File: src/rtl/clk_mode_sequencer.sv
// -----------------------------------------------------------------------------
// clk_mode_sequencer
//
// Purpose:
//   Steps a clock generator through NUM_MODES configurations, one step per
//   debounced button press. Each step is handed to an external configuration
//   engine through a req/ack/done handshake. One press is queued while a
//   configuration is in flight; further presses are dropped and flagged.
//   Failed or timed-out configurations raise a sticky error flag for display.
//
// Ports:
//   clk            in   system clock
//   reset          in   synchronous, active-high reset
//   press          in   one-cycle press pulse from the debouncer
//   cfg_req        out  configuration request, held until acknowledged
//   cfg_mode       out  mode being requested, stable while cfg_req=1
//   cfg_ack        in   engine accepted the request
//   cfg_done       in   one-cycle completion pulse from the engine
//   cfg_fail       in   qualifies cfg_done, 1 = configuration failed
//   active_mode    out  last successfully configured mode
//   busy           out  request outstanding (REQ or WAIT)
//   cfg_error      out  sticky failure/timeout flag, cleared by a success
//   press_dropped  out  one-cycle pulse when a press is discarded
// -----------------------------------------------------------------------------
module clk_mode_sequencer #(
   parameter int NUM_MODES      = 4,
   parameter int MODE_W         = 2,
   parameter int START_MODE     = 0,
   parameter bit INIT_ON_RESET  = 1'b1,
   parameter int TIMEOUT_CYCLES = 1000000
) (
   input  logic              clk,
   input  logic              reset,
   input  logic              press,
   output logic              cfg_req,
   output logic [MODE_W-1:0] cfg_mode,
   input  logic              cfg_ack,
   input  logic              cfg_done,
   input  logic              cfg_fail,
   output logic [MODE_W-1:0] active_mode,
   output logic              busy,
   output logic              cfg_error,
   output logic              press_dropped
);

   localparam int                CNT_W   = $clog2(TIMEOUT_CYCLES + 1);
   localparam logic [MODE_W-1:0] START_M = MODE_W'(START_MODE);
   localparam logic [MODE_W-1:0] LAST_M  = MODE_W'(NUM_MODES - 1);
   localparam logic [CNT_W-1:0]  TO_LAST = CNT_W'(TIMEOUT_CYCLES - 1);

   typedef enum logic [1:0] {
      S_IDLE = 2'd0,
      S_REQ  = 2'd1,
      S_WAIT = 2'd2
   } state_t;

   state_t            state_q, state_d;
   logic              init_q, init_d;        // START_MODE request still owed after reset
   logic              pending_q, pending_d;
   logic [CNT_W-1:0]  cnt_q, cnt_d;
   logic [MODE_W-1:0] mode_q, mode_d;
   logic [MODE_W-1:0] active_q, active_d;
   logic              error_q, error_d;
   logic              dropped_q, dropped_d;
   logic              req_q;
   logic              busy_q;

   logic              launch;
   logic [MODE_W-1:0] launch_mode;
   logic              complete;

   // Modulo-NUM_MODES increment; never produces an index >= NUM_MODES.
   function automatic logic [MODE_W-1:0] next_mode(input logic [MODE_W-1:0] m);
      return (m == LAST_M) ? '0 : m + MODE_W'(1);
   endfunction

   always_comb begin
      state_d     = state_q;
      init_d      = init_q;
      pending_d   = pending_q;
      cnt_d       = cnt_q;
      mode_d      = mode_q;
      active_d    = active_q;
      error_d     = error_q;
      dropped_d   = 1'b0;
      launch      = 1'b0;
      launch_mode = mode_q;
      complete    = 1'b0;

      unique case (state_q)
         S_IDLE: begin
            if (init_q) begin
               launch      = 1'b1;
               launch_mode = START_M;
               init_d      = 1'b0;
               pending_d   = press;
            end else if (press) begin
               launch      = 1'b1;
               launch_mode = next_mode(active_q);
            end
         end

         S_REQ, S_WAIT: begin
            // A done pulse in REQ only counts when it arrives together with ack.
            complete = cfg_done && ((state_q == S_WAIT) || cfg_ack);
            if (complete) begin
               if (cfg_fail) begin
                  error_d   = 1'b1;
                  pending_d = 1'b0;
                  state_d   = S_IDLE;
               end else begin
                  active_d = mode_q;
                  error_d  = 1'b0;
                  // A queued press (or one arriving right now) relaunches with
                  // no IDLE cycle in between.
                  if (pending_q) begin
                     launch      = 1'b1;
                     launch_mode = next_mode(mode_q);
                     pending_d   = press;
                  end else if (press) begin
                     launch      = 1'b1;
                     launch_mode = next_mode(mode_q);
                  end else begin
                     state_d = S_IDLE;
                  end
               end
            end else if (cnt_q == TO_LAST) begin
               error_d   = 1'b1;
               pending_d = 1'b0;
               state_d   = S_IDLE;
            end else begin
               cnt_d = cnt_q + CNT_W'(1);
               if ((state_q == S_REQ) && cfg_ack) begin
                  state_d = S_WAIT;
               end
               if (press) begin
                  if (pending_q) begin
                     dropped_d = 1'b1;
                  end else begin
                     pending_d = 1'b1;
                  end
               end
            end
         end

         default: state_d = S_IDLE;
      endcase

      if (launch) begin
         state_d = S_REQ;
         mode_d  = launch_mode;
         cnt_d   = '0;
      end
   end

   always_ff @(posedge clk) begin
      if (reset) begin
         state_q   <= S_IDLE;
         init_q    <= INIT_ON_RESET;
         pending_q <= 1'b0;
         cnt_q     <= '0;
         mode_q    <= START_M;
         active_q  <= START_M;
         error_q   <= 1'b0;
         dropped_q <= 1'b0;
         req_q     <= 1'b0;
         busy_q    <= 1'b0;
      end else begin
         state_q   <= state_d;
         init_q    <= init_d;
         pending_q <= pending_d;
         cnt_q     <= cnt_d;
         mode_q    <= mode_d;
         active_q  <= active_d;
         error_q   <= error_d;
         dropped_q <= dropped_d;
         // Status outputs are registered copies of the next state.
         req_q     <= (state_d == S_REQ);
         busy_q    <= (state_d != S_IDLE);
      end
   end

   assign cfg_req       = req_q;
   assign cfg_mode      = mode_q;
   assign active_mode   = active_q;
   assign busy          = busy_q;
   assign cfg_error     = error_q;
   assign press_dropped = dropped_q;

endmodule

File: config.mk
export PLATFORM = asap7
export DESIGN_NAME = clk_mode_sequencer
export DESIGN_NICKNAME = d
export VERILOG_FILES = /design/src/rtl/clk_mode_sequencer.sv
export SDC_FILE = /design/constraint.sdc
export NUM_CORES = 1
export LEC_CHECK = 0
export BUFFER_PORTS_ARGS = -buffer_cell BUFx4_ASAP7_75t_R
export CAP_MARGIN = 20
export CORE_UTILIZATION = 25
export CORNER = TC
export CTS_CLUSTER_DIAMETER = 10
export DETAILED_ROUTE_END_ITERATION = 12
export HOLD_SLACK_MARGIN = 10.0
export PLACE_DENSITY = 0.49
export SLEW_MARGIN = 25
export SYNTH_ARGS = -nofsm -noshare
export SYNTH_HDL_FRONTEND = slang
export SYNTH_SLANG_ARGS = --single-unit
File: constraint.sdc
# times in ps, capacitances in fF
create_clock -name clk -period 720 [get_ports clk]
set_input_delay 144 -clock clk [delete_from_list [all_inputs] [get_ports clk]]
set_output_delay 144 -clock clk [all_outputs]
set_load 3 [all_outputs]
==> flow_summary.toml <==
[run_status]
status = "finished, final reports clean"

[place]
portBuffers = 13
dp.final_hpwl_um = 290.4
placed_area_um2 = 26.32
gp_congestion = 0.5286
dp.cells = 259

[cts]
clkLatencyLatePin_ps = 51
holdBufCountCts = 0
cts_buffers = 5
root_buffer = "BUFx2"
clkSlewWorstSetupHoldPaths_ps = 31
cts-resized-gates = 0
clock_sinks = 31
cts_max_path_buffers = 2
post-cts-setup-buffers = 0
cts_tree = "done"
cts.htree.levels = 2

[pwr]
power.total_mw = 0.1143
vdd_drop_max_mv = 0.8861
total_leakage_power_nw = 23.04
power.density_nw_per_um2 = 4227

[floorplanning]
io_pins = 14
die_h_um = 11.73
coreArea_um2 = 91.34
die_area_um2 = 137.6
placementRows = 35
dieWidth_um = 11.73
start_util_pct = 25.92

[final_layout]
area_growth_pct = 14.16
layout-drive-gt1-share_pct = 31.47
final_cell_area_um2 = 27.03
final_core_util_pct = 29.59
fin_cells = 267
nNetsFinal = 202
antenna_cells = 0

[synth]
ys_seq_area_share_pct = 38.18
ys_ff_latch = 31
synth_cell_types = 29
async_flop_share_pct = 0
yosys_warnings = 1
avgSynthCellArea_um2 = 0.1280
synth_most_common_cell = "DFFHQNx1"
yosysTopAreaCellShare_pct = 38.18
synthTopCellsByCount = "DFFHQNx1, INVx1, OR3x1"
ys.flop_type = "DFFHQNx1"
syn-cell-area_um2 = 23.68
syn_nets = 191
synth_cells = 185
synth_largest_area_cell = "DFFHQNx1"
ys_top_cells_by_area = "DFFHQNx1, OA211x2, OR3x1, OAI21x1, INVx1"

[routing]
totalWireLength_um = 400
m2Wirelength_um = 186
wl_m3_um = 178
drt_iter0_markers = 60
vias = 1661
avgRoutedWirePerCell_um = 1.498
ant_nets = 0
m4_length_um = 23
firstDrtPassIters = 3
drc = 0
post_drt_via_cell_ratio = 6.221

[timing]
worst_pin_slew_ps = 189.1
hold_viol_final = 0
max_slew_margin_pct = 40.90
finalMaxSlewViolations = 0
fin_tns_setup_ps = 0
post-route-period-util_pct = 54.77
rsz0062_at_grt = "no"
max_freq_ghz = 2.536
fin_skew_ps = 5.467
setup_viol = 0
min_period_ps = 394.3

[critical_path]
critPathLaunchType = "flip-flop"
cp_common_cell = "OR3x1"
crit_buf_inv = 0
slowest_stage = "AO21x1"
crit_required_ps = 760
endpoint_kind = "flip-flop"
critPathArrivalTime_ps = 434
cpPeakStageDelay_ps = 99
cp_top_family = "simple AND/OR/NAND/NOR gates"
worstPathMaxFanout = 23
crit_type = "flip-flop to flip-flop"
crit_chain = "OR2x2, OR3x1, NOR3x1, AO21x1, OR3x1, OA211x2"

[grt]
grt_pass1_wl_um = 683
use_m2_pct = 9.038
grt-ovfl-total = 0
grt_max_degree = 24
grt_pass1_vias = 1511
grt_busiest_layer = "M2"
grt_usage_pct = 3.848
m3_usage_pct = 6.704
use_m4_pct = 1.705

[hold_path]
hold_path_class = "flip-flop to flip-flop"

[job]
cap_violations = 0
[kinds of logic after synthesis]
logic type / count (synthesis) / synth area share (%)
AOI/OAI and AO/OA: 48 / 23.34
xor gates and xnor gates: 7 / 4.803
buffers and inverters: 35 / 7.943
DFF: 31 / 38.18
and+or+nand+nor: 64 / 25.74
[cell usage in the layout (no fill, tap or decap), types with 2 or more instances in the layout]
master	instances
OR3x1	17
AND4x1	3
BUFx2	7
AND3x1	9
XNOR2x2	2
AND2x2	5
OA21x2	5
DFFHQNx1	31
OR2x2	5
OR4x1	8
BUFx4	13
NOR3x1	2
INVx1	25
XOR2x2	4
AO31x2	2
OR5x1	3
OAI21x1	10
OA211x2	14
NAND2x1	8
AOI21x1	5
AO21x1	10
[layout make-up]
cell class / instances / area, µm²
fill: 440 / 64.31
multi-input combinational: 119 / 12.76
sequential: 31 / 9.040
tap: 70 / 2.041
timing repair buffer: 13 / 1.327
inverter: 26 / 1.152
clock buffer: 8 / 0.7144
[registers in the layout, summed over array words and instances, names as in the netlist]
register       flops
cnt_q             20
active_mode        2
cfg_mode           2
busy               1
cfg_error          1
cfg_req            1
init_q             1
pending_q          1
press_dropped      1
state_q            1
[per-stage QoR]
stage / worst slack, ps / hold slack [ps]
detailed placement: 290.5 / 63.78
floorplan: 370.8 / 56.78
global placement: 294.7 / 63.94
global route: 305.9 / 65.72
CTS: 326.4 / 63.31
finish: 325.7 / 64.03
[power by group]
group | switching [mW] | total (mW) | internal, mW | leakage [nW]
Combinational | 0.0136 | 0.0243 | 0.0107 | 15.4
Sequential | 0.00289 | 0.0571 | 0.0542 | 6.84
Clock | 0.0174 | 0.0329 | 0.0155 | 0.784
Total | 0.0338 | 0.114 | 0.0804 | 23.0
[worst register-to-register path: cells and delay by family (launching register included)]
kind,cells,stage delay (ps)
and+or+nand+nor,4,184
AOI/OAI and AO/OA,2,129
DFF,1,70
[per-layer routing]
layer | share of wire [%] | up-vias
M3 | 45 | 70
M7 | 0 | -
M6 | 0 | 0
M1 | - | 668
M5 | 3.0 | 0
M2 | 47 | 910
M4 | 5.8 | 13
[worst paths after layout]
check | startpoint | endpoint | slack, ps | depth (start not counted)
setup / recovery | cnt_q[0] | cnt_q[10] | 326 | 6
hold / removal | cnt_q[7] | cnt_q[7] | 64 | 1
setup reg to reg | cnt_q[0] | cnt_q[10] | 326 | 6
hold reg to reg | cnt_q[7] | cnt_q[7] | 64 | 1
(Power assumes the default switching activity.)
